`src/rtl/dm_access_controller.sv`:
```
// Data-memory stage sequencer: launches a req/ack access for each load/store,
// stalls the pipeline while it is in flight and returns load data to writeback.
module dm_access_controller #(
  parameter int unsigned TIMEOUT = 15
) (
  input  logic        clk,
  input  logic        rst_n,
  input  logic        isLd_DM,
  input  logic        isSt_DM,
  input  logic [31:0] aluResult_DM,
  input  logic [31:0] op2_DM,
  input  logic [4:0]  rd_DM,
  output logic        mem_req,
  output logic        mem_we,
  output logic [31:0] mem_addr,
  output logic [31:0] mem_wdata,
  input  logic        mem_ack,
  input  logic [31:0] mem_rdata,
  output logic        stall,
  output logic        ldValid,
  output logic [31:0] ldResult,
  output logic [4:0]  ldRd,
  output logic        timeout_err
);

  typedef enum logic [1:0] {
    S_IDLE = 2'd0,
    S_REQ  = 2'd1,
    S_DONE = 2'd2
  } state_e;

  localparam logic [7:0] CNT_LAST = 8'(TIMEOUT - 1);

  state_e      state_q, state_d;
  logic [7:0]  cnt_q, cnt_d;
  logic        mem_req_q, mem_req_d;
  logic        mem_we_q, mem_we_d;
  logic [31:0] mem_addr_q, mem_addr_d;
  logic [31:0] mem_wdata_q, mem_wdata_d;
  logic [4:0]  rd_q, rd_d;
  logic        ld_valid_q, ld_valid_d;
  logic [31:0] ld_result_q, ld_result_d;
  logic [4:0]  ld_rd_q, ld_rd_d;
  logic        timeout_err_q, timeout_err_d;
  logic        access;

  assign access = isLd_DM | isSt_DM;

  always_comb begin
    // NOTE: every signal written here gets a default first, so no path can infer a latch.
    state_d       = state_q;
    cnt_d         = cnt_q;
    mem_req_d     = mem_req_q;
    mem_we_d      = mem_we_q;
    mem_addr_d    = mem_addr_q;
    mem_wdata_d   = mem_wdata_q;
    rd_d          = rd_q;
    ld_valid_d    = 1'b0;
    ld_result_d   = ld_result_q;
    ld_rd_d       = ld_rd_q;
    timeout_err_d = timeout_err_q;
    stall         = 1'b0;

    unique case (state_q)
      S_IDLE: begin
        if (access) begin
          // A load+store combination is issued as a store; the load part is dropped.
          stall       = 1'b1;
          state_d     = S_REQ;
          mem_req_d   = 1'b1;
          mem_we_d    = isSt_DM;
          mem_addr_d  = aluResult_DM;
          mem_wdata_d = op2_DM;
          rd_d        = rd_DM;
          cnt_d       = 8'd0;
        end
      end
      S_REQ: begin
        stall = 1'b1;
        cnt_d = cnt_q + 8'd1;
        if (mem_ack) begin
          state_d   = S_DONE;
          mem_req_d = 1'b0;
          if (!mem_we_q) begin
            ld_valid_d  = 1'b1;
            ld_result_d = mem_rdata;
            ld_rd_d     = rd_q;
          end
        end else if (cnt_q == CNT_LAST) begin
          state_d       = S_DONE;
          mem_req_d     = 1'b0;
          timeout_err_d = 1'b1;
        end
      end
      S_DONE:  state_d = S_IDLE;
      default: state_d = S_IDLE;
    endcase

    // The pipeline must not see a stall request while the sequencer is held in reset.
    if (!rst_n) stall = 1'b0;
  end

  always_ff @(posedge clk) begin
    // NOTE: state uses non-blocking assignments so every flop updates from pre-edge values.
    if (!rst_n) begin
      state_q       <= S_IDLE;
      cnt_q         <= 8'd0;
      mem_req_q     <= 1'b0;
      mem_we_q      <= 1'b0;
      mem_addr_q    <= 32'd0;
      mem_wdata_q   <= 32'd0;
      rd_q          <= 5'd0;
      ld_valid_q    <= 1'b0;
      ld_result_q   <= 32'd0;
      ld_rd_q       <= 5'd0;
      timeout_err_q <= 1'b0;
    end else begin
      state_q       <= state_d;
      cnt_q         <= cnt_d;
      mem_req_q     <= mem_req_d;
      mem_we_q      <= mem_we_d;
      mem_addr_q    <= mem_addr_d;
      mem_wdata_q   <= mem_wdata_d;
      rd_q          <= rd_d;
      ld_valid_q    <= ld_valid_d;
      ld_result_q   <= ld_result_d;
      ld_rd_q       <= ld_rd_d;
      timeout_err_q <= timeout_err_d;
    end
  end

  assign mem_req     = mem_req_q;
  assign mem_we      = mem_we_q;
  assign mem_addr    = mem_addr_q;
  assign mem_wdata   = mem_wdata_q;
  assign ldValid     = ld_valid_q;
  assign ldResult    = ld_result_q;
  assign ldRd        = ld_rd_q;
  assign timeout_err = timeout_err_q;

endmodule

```
`config.mk`:
```
export PLATFORM = asap7
export DESIGN_NAME = dm_access_controller
export DESIGN_NICKNAME = d
export VERILOG_FILES = /design/src/rtl/dm_access_controller.sv
export SDC_FILE = /design/constraint.sdc
export NUM_CORES = 1
export LEC_CHECK = 0
export ABC_CLOCK_PERIOD_IN_PS = 420
export BUFFER_PORTS_ARGS = -buffer_cell BUFx2_ASAP7_75t_R
export CELL_PAD_IN_SITES_DETAIL_PLACEMENT = 1
export CELL_PAD_IN_SITES_GLOBAL_PLACEMENT = 2
export CORE_AREA = 0.8 0.8 15.5 15.7
export CORNER = BC
export DETAILED_ROUTE_END_ITERATION = 7
export DIE_AREA = 0 0 16.3 16.5
export PLACE_DENSITY_LB_ADDON = 0.1
export SLEW_MARGIN = 20
export SYNTH_ARGS = -nofsm -noshare
export SYNTH_HDL_FRONTEND = slang
export SYNTH_SLANG_ARGS = --single-unit
```
`constraint.sdc`:
```
# times in ps, capacitances in fF
create_clock -name clk -period 420 [get_ports clk]
set_input_delay 84 -clock clk [delete_from_list [all_inputs] [get_ports clk]]
set_output_delay 84 -clock clk [all_outputs]
set_load 2 [all_outputs]
```
Yosys cells after proc, flatten, opt, wreduce, memory -nomap -nowiden
Cells that the tools add are included.
Storage, ports and cells
  register bits: 120
Cells by class
  bitwise operators: 3
  reduce and logical (&&, ||, !) cells: 9
  multiplexer cells: 14
  equal/unequal tests: 4
  $add $sub $neg: 1
Operator list (count)
  8-bit case mux with 2 select lines: 1
  3-bit AND reduction: 4
  8-bit by 1-bit adder with 8-bit output, second input constant: 1
  8-bit by 4-bit == test with 1-bit output, second input constant: 1
  8-bit two-way mux: 1
  1-bit two-way mux: 6
  2-bit two-way mux: 3
  2-bit AND reduction: 3
  1-bit case mux with 2 select lines: 2
  2-bit case mux with 2 select lines: 1
  3-bit inequality test, second input constant: 1
  2-bit by 1-bit == test with 1-bit output, second input constant: 1
  2-bit logical NOT: 1
  2-bit inequality test, second input constant: 1
  1-bit NOT: 2
  2-bit nonzero test: 1
  1-bit OR: 1

Depth between registers and ports, before layout
Gate-level depths: netlist of run 1.
  depth in word-level cells: 4
  mapped depth: 6

Worst setup path after synthesis of run 1
Ideal clock, no wire load.
  kind: input-to-output
  from: input isSt_DM
  to: output stall
  setup slack: 180.5 ps
  cell stages on the path: 4
  path buffers: 1
  arrival time: 155.5 ps
  path through: OA211x2 > BUFx6f > AOI21x1 > NOR2x1
On the way
  cells in the longest elaborated chain, start to end: 4
RTL lines
  start, declared: line 9  | input logic isSt_DM,
  1-bit OR: line 47  | assign access = isLd_DM | isSt_DM;
  1-bit two-way mux: line 66  | if (access) begin
  1-bit case mux with 2 select lines: line 64  | unique case (state_q)
  1-bit two-way mux: line 100  | if (!rst_n) stall = 1'b0;
  end, declared: line 19  | output logic stall,
No other way between the ends.

Final worst setup path of run 1
  from: register state_q[1]
  to: output stall
On the way
  cells in the longest elaborated chain, start to end: 3
RTL lines
  start, declared: line 34  | state_e state_q, state_d;
  start signal, assigned: line 118  | state_q <= state_d;
  2-bit by 1-bit == test with 1-bit output / 2-bit logical NOT (equally long branches): line 64
  1-bit case mux with 2 select lines *: line 64
  1-bit two-way mux *: line 100
Mark *: on every way between the ends. The rest lies on a longest branch, timed or not.

==> metrics.yaml, run 1 <==
outcome:
  status: "complete, no violations"
timing:
  slew_violations: 0
  worstMarginPinSlew_ps: 263.9
  maxSlewHeadroom_pct: 17.54
  fin_crit_sh_pct: 68.52
  setup_viol: 0
  whs_ps: 42.49
  fin_crit_ps: 287.8
  rsz0062_at_grt: "false"
  hold_viol: 0
  skew_ps: 3.744
  fin_setup_tns_ps: 0
  max_freq_mhz: 3475
grt:
  groute.usage.overall_pct: 7.814
  grt_max_degree: 120
  grt_pass1_vias: 5335
  grt_overflow: 0
  grt_pass1_wl_mm: 2.621
placement:
  place.gp.congestion: 0.5407
  placed_cells: 828
  dpl_cell_area_sq_um: 86.04
  portBuffers: 211
  post-dp-hpwl_mm: 1.197
synth:
  ys_ff_latch: 120
  syn_area_per_cell_sq_um: 0.1302
  ys_warn_count: 1
  synthCells: 540
  seq_area_frac_synth_pct: 49.76
  yosys.area.top_type: "DFFHQNx1"
  syn_area_sq_um: 70.32
  netlist.area_leader.share_pct: 49.76
  synth_fp_nets: 646
  synth_area_leaders: "DFFHQNx1 (50%), OA211x2 (18%), OR2x2 (12%)"
  yosys.cell_types.count: 25
floorplan:
  rows: 55
  io_pins: 212
  die_h_um: 16.50
  die_x_um: 16.30
  core_area_sq_um: 218.1
  start_util_pct: 32.24
  dieArea_sq_um: 269.0
critical_path:
  start_kind: "flop"
  path_class: "reg -> out"
  max_stage_delay_ps: 53
  required_ps: 336
  end_kind: "output port"
  path_cells: "OA211x2, AOI21x1, NOR2x1, BUFx2"
  crit_slowest_cell: "DFFHQNx1"
  crit_path_max_fanout: 7
  worst_ep_arrival_time_ps: 204
pwr:
  p_leak_nw: 60.34
  ir_drop_v: 0.003153
  p_per_area_nw_per_um2: 14170
cells_and_area:
  final_cell_mix: "BUFx2 (214), DFFHQNx1 (120), INVx1 (118)"
  fin_nets: 843
  regArea_sq_um: 34.99
  drive_gt1_share_pct: 62.43
  area_growth_pct: 30.62
  layout_commonest_cell: "BUFx2"
  antenna_cells: 0
  multiInputGateArea_sq_um: 26.83
  fill_cells: 1452
  stdcell_area_sq_um: 91.85
  final_cells: 858
clock_tree:
  clock-sinks: 120
  cts_buffer_depth: 2
  tritoncts: "built"
  cts_resized: 0
  root_buffer: "BUFx4"
  postCtsHoldBufs: 0
  cts_buffers: 17
  ctsHtreeMaxLevel: 4
  cts_setup_buffers: 0
  clkLatencyLatePin_ps: 61
  clk_pin_slew_ps: 11
routing:
  totalWireLength_mm: 1.713
  viasPerCell: 6.181
  via_count: 5303
  final_antenna_net_count: 0
  remaining_drc_errors: 0
  routedWlPerCell_um: 1.997
  first_iter_violations: 78
  drtPass1Iterations: 4
hold_path:
  hp-class: "in -> reg"
run:
  drv_cap: 0
-- registers in the layout, summed over array words and instances (netlist names) --
register / cells
mem_addr: 32
mem_we: 1
cnt_q: 8
ldResult: 32
mem_wdata: 32
ldValid: 1
state_q: 2
ldRd: 5
mem_req: 1
rd_q: 5
timeout_err: 1
-- report_power, final --
part	internal (mW)	total [mW]	switching (mW)
registers	0.487	0.501	0.0136
clock network	0.375	0.556	0.181
logic	0.135	0.244	0.109
total	0.997	1.30	0.304
-- critical path: cells and delay by family, from the launching register on --
kind	cells	cell delay, ps
buffers and inverters	1	17
AND/OR/NAND/NOR	1	10
flip-flops	1	53
AO/OA/AOI/OAI	2	60
-- cells by family after synthesis --
logic type             share of synthesized area (%)
AND/OR/NAND/NOR                                16.71
flip-flops                                     49.76
AO/OA/AOI/OAI                                  21.44
buffers and inverters                          12.09
-- path summary, 6_finish.rpt --
kind                            depth (start not counted)            to             start  slack (ps)
worst min-delay path                                    2  mem_addr[13]  aluResult_DM[13]          42
worst min register to register                          1       mem_req           mem_req          43
worst max register to register                          5      cnt_q[2]        state_q[1]         145
worst max-delay path                                    4         stall        state_q[1]         132
-- metrics by stage --
stage | utilization (%) | total power [mW] | setup slack (ps)
global placement | 39.45 | 0.7559 | 152.1
CTS | 42.11 | 1.312 | 129.7
floorplan | - | 0.6871 | 180.5
finish | 42.11 | 1.301 | 132.2
detailed placement | 39.45 | 0.7579 | 151.1
global route | 42.11 | 1.339 | 122.8
-- routing by layer --
metal  routed length, um  vias up  global-route usage, %
M6                     0        0                      0
M5                   111        0                  3.172
M1                     -     2138                      -
M3                   775      301                  15.48
M7                     0        -                      0
M4                   150      139                  3.427
M2                   675     2725                  16.30
-- area by class of cell --
cell class / count / area share [%]
tap: 110 / 3.492
clock inverter: 3 / 0.2381
multi-input combinational: 264 / 29.21
clock buffer: 27 / 6.095
inverter: 119 / 5.683
timing repair buffer: 215 / 17.19
sequential: 120 / 38.10
-- synth_stat cells, drive strengths merged --
cell type,instances
AOI221,1
AO21,9
OA211,109
OR3,2
AND2,7
OA21,5
AO32,2
AOI21,3
NAND2,10
OR2,98
NOR2,4
AND3,5
OR4,2
OAI21,1
AO33,1
OR5,1
AND4,4
BUF,37
DFFHQN,120
INV,119
No activity file was read; power rests on OpenSTA's default activity.
==> inputs of run 2 (changes only) <==
--- a/config.mk
+++ b/config.mk
@@ -5,14 +5,15 @@
 export SDC_FILE = /design/constraint.sdc
 export NUM_CORES = 1
 export LEC_CHECK = 0
-export ABC_CLOCK_PERIOD_IN_PS = 420
+export ABC_AREA = 1
+export ABC_CLOCK_PERIOD_IN_PS = 296
 export BUFFER_PORTS_ARGS = -buffer_cell BUFx2_ASAP7_75t_R
 export CELL_PAD_IN_SITES_DETAIL_PLACEMENT = 1
 export CELL_PAD_IN_SITES_GLOBAL_PLACEMENT = 2
-export CORE_AREA = 0.8 0.8 15.5 15.7
+export CORE_AREA = 0.8 0.8 16.3 16.5
 export CORNER = BC
 export DETAILED_ROUTE_END_ITERATION = 7
-export DIE_AREA = 0 0 16.3 16.5
+export DIE_AREA = 0 0 17.1 17.3
 export PLACE_DENSITY_LB_ADDON = 0.1
 export SLEW_MARGIN = 20
 export SYNTH_ARGS = -nofsm -noshare
==> constraint.sdc (replaced) <==
# times in ps, capacitances in fF
create_clock -name clk -period 296 [get_ports clk]
set_input_delay 59.2 -clock clk [delete_from_list [all_inputs] [get_ports clk]]
set_output_delay 59.2 -clock clk [all_outputs]
set_load 2 [all_outputs]
==> run 2 against run 1 <==
Effect of this change: sequential power up 45%; via count down 1.3%; die area up 10%; hold slack worse by 32 ps; highest routed layer unchanged.
==> metrics.yaml, run 2 <==
outcome:
  status: "complete, no violations"  # unchanged
timing:
  fin_setup_tns_ps: 0  # unchanged
  hold_viol: 0  # unchanged
  maxSlewHeadroom_pct: 52.98  # was 17.54%
  fin_ws_ps: 64.29  # was 132.2 ps
  skew_ps: 3.376  # was 3.744 ps
  setup_viol: 0  # unchanged
  slew_violations: 0  # unchanged
  fin_crit_sh_pct: 78.28
  fin_crit_ps: 231.7
  whs_ps: 10.36  # was 42.49 ps
  worstMarginPinSlew_ps: 150.5  # was 263.9 ps
  max_freq_mhz: 4316
  rsz0062_at_grt: "false"  # unchanged
cells_and_area:
  fill_cells: 1499  # was 1,452
  drive_gt1_share_pct: 52.79  # was 62.43%
  area_growth_pct: 30.53  # was 30.62%
  stdcell_area_sq_um: 95.13  # was 91.85 sq um
  regArea_sq_um: 34.99  # unchanged
  final_cell_mix: "BUFx2 (211), OA21x2 (145), INVx1 (120), DFFHQNx1 (120), AOI21x1 (37)"  # was BUFx2 (214), DFFHQNx1 (120), INVx1 (118)
  antenna_cells: 0  # unchanged
  fin_util_pct: 39.34  # was 42.11%
  final_cells: 887  # was 858
  fin_nets: 864  # was 843
  multiInputGateArea_sq_um: 29.48  # was 26.83 sq um
  layout_commonest_cell: "BUFx2"  # unchanged
clock_tree:
  root_buffer: "BUFx4"  # unchanged
  ctsHtreeMaxLevel: 4  # unchanged
  clock-sinks: 120  # unchanged
  tritoncts: "built"  # unchanged
  clkLatencyLatePin_ps: 61  # about the same
  cts_setup_buffers: 0  # unchanged
  postCtsHoldBufs: 0  # unchanged
  clk_pin_slew_ps: 13  # was 11 ps
  cts_buffer_depth: 2  # unchanged
  cts_resized: 0  # unchanged
  cts_buffers: 17  # unchanged
floorplan:
  core_area_sq_um: 241.9  # was 218.1 sq um
  die_x_um: 17.10  # was 16.30 um
  start_util_pct: 30.14  # was 32.24%
  io_pins: 212  # unchanged
  die_h_um: 17.30  # was 16.50 um
  rows: 58  # was 55
  dieArea_sq_um: 295.8  # was 269.0 sq um
routing:
  first_iter_violations: 59  # was 78
  via_count: 5236  # was 5,303
  final_antenna_net_count: 0  # unchanged
  remaining_drc_errors: 0  # unchanged
  viasPerCell: 5.903  # was 6.181
  routedWlPerCell_um: 1.913  # was 1.997 um
  totalWireLength_mm: 1.697  # was 1.713 mm
  drtPass1Iterations: 2  # was 4
critical_path:
  path_class: "reg -> out"  # unchanged
  required_ps: 237  # was 336 ps
  end_kind: "output port"  # unchanged
  worst_ep_arrival_time_ps: 173  # was 204 ps
  crit_path_max_fanout: 4  # was 7
  start_kind: "flop"  # unchanged
pwr:
  p_leak_nw: 54.64  # was 60.34 nW
  ir_drop_v: 0.005075  # was 0.003153 V
  p_per_area_nw_per_um2: 19530  # was 14,170 nW/um^2
  fin_total_pwr_mw: 1.858  # was 1.301 mW
synth:
  yosys.area.top_type: "DFFHQNx1"  # unchanged
  synthCells: 555  # was 540
  async_flop_share_pct: 0  # unchanged
  yosys.cell_types.count: 22  # was 25
  synth_area_leaders: "DFFHQNx1 (48%), OA21x2 (20%), INVx1 (7.2%)"  # was DFFHQNx1 (50%), OA211x2 (18%), OR2x2 (12%)
  netlist.area_leader.share_pct: 48.01  # was 49.76%
  seq_area_frac_synth_pct: 48.01  # was 49.76%
  syn_area_sq_um: 72.89  # was 70.32 sq um
  ys_ff_latch: 120  # unchanged
  yosys-top-cells-count: "OA21x2 (145), DFFHQNx1 (120), INVx1 (120), AOI21x1 (37), OAI21x1 (35)"  # was DFFHQNx1 (120), INVx1 (118), OA211x2 (109), OR2x2 (98), BUFx2 (25)
  synth_fp_nets: 661  # was 646
  yosysMostFrequentCell: "OA21x2"  # was DFFHQNx1
  syn_area_per_cell_sq_um: 0.1313  # was 0.1302 sq um
  synth_flop_cell: "DFFHQNx1"  # unchanged
  ys_warn_count: 1  # unchanged
grt:
  grt_max_degree: 72  # was 120
  groute.usage.overall_pct: 7.148  # was 7.814%
  grt_pass1_vias: 5440  # was 5,335
  grt_overflow: 0  # unchanged
  grt_pass1_wl_mm: 2.696  # was 2.621 mm
placement:
  place.gp.congestion: 0.5069  # was 0.5407
  post-dp-hpwl_mm: 1.280  # was 1.197 mm
  placed_cells: 855  # was 828
  dpl_cell_area_sq_um: 89.61  # was 86.04 sq um
  pre_cts_slack_ps: 81.40  # was 151.1 ps
  portBuffers: 211  # unchanged
hold_path:
  hp-class: "in -> reg"  # unchanged
run:
  drv_cap: 0  # unchanged
==> run 2: cell types whose count changed after synthesis, moves of 4 or more <==
cell,before,now
AOI211x1,0,6
OA21x2,5,145
AOI21x1,3,37
NOR2x1,4,18
BUFx6f,6,1
OAI21x1,1,35
OR2x2,98,0
AND4x1,4,0
NAND2x1,10,18
OA211x2,109,1
==> run 2: power by group <==
group          internal, mW  switching [mW]
clock                 0.453           0.295
combinational         0.190           0.192
sequential            0.702          0.0261
==> run 2: final cells by class <==
| type | count | share of cell area [%] |
|---|---|---|
| Clock buffer | 22 | 4.782 |
| Clock inverter | 10 | 1.027 |
| Timing Repair Buffer | 219 | 17.23 |
| Inverter | 122 | 5.640 |
| Multi-Input combinational cell | 278 | 30.99 |
| Sequential cell | 120 | 36.78 |
| Tap cell | 116 | 3.556 |
==> run 2: worst paths after layout <==
check	startpoint	to	slack, ps	cells past startpoint
worst min-delay path	mem_rdata[9]	ldResult[9]	10	3
worst min register to register	ldResult[12]	ldResult[12]	36	1
worst max register to register	state_q[0]	mem_wdata[12]	91	5
worst max-delay path	state_q[1]	stall	64	4
==> run 2: critical path, cell delays in order (launching register included) <==
cell      delay (ps)
DFFHQNx1          45
INVx2             14
AOI21x1           15
AND2x2            21
BUFx2             15
==> run 2: layer usage <==
metal | up-vias | global-route usage [%] | routed length [um]
M7 | - | 0 | 0
M6 | 0 | 0 | 0
M5 | 0 | 2.677 | 79
M4 | 105 | 4.755 | 184
M3 | 274 | 12.68 | 732
M2 | 2690 | 15.30 | 702
M1 | 2167 | - | -
==> run 2: logic make-up (layout without fill, tap and decap cells) <==
family	Yosys count	after routing	synth area share (%)
DFF	120	120	48.01
and+or+nand+nor	49	49	6.341
buffers and inverters	157	373	11.62
AOI/OAI and AO/OA	229	229	34.03
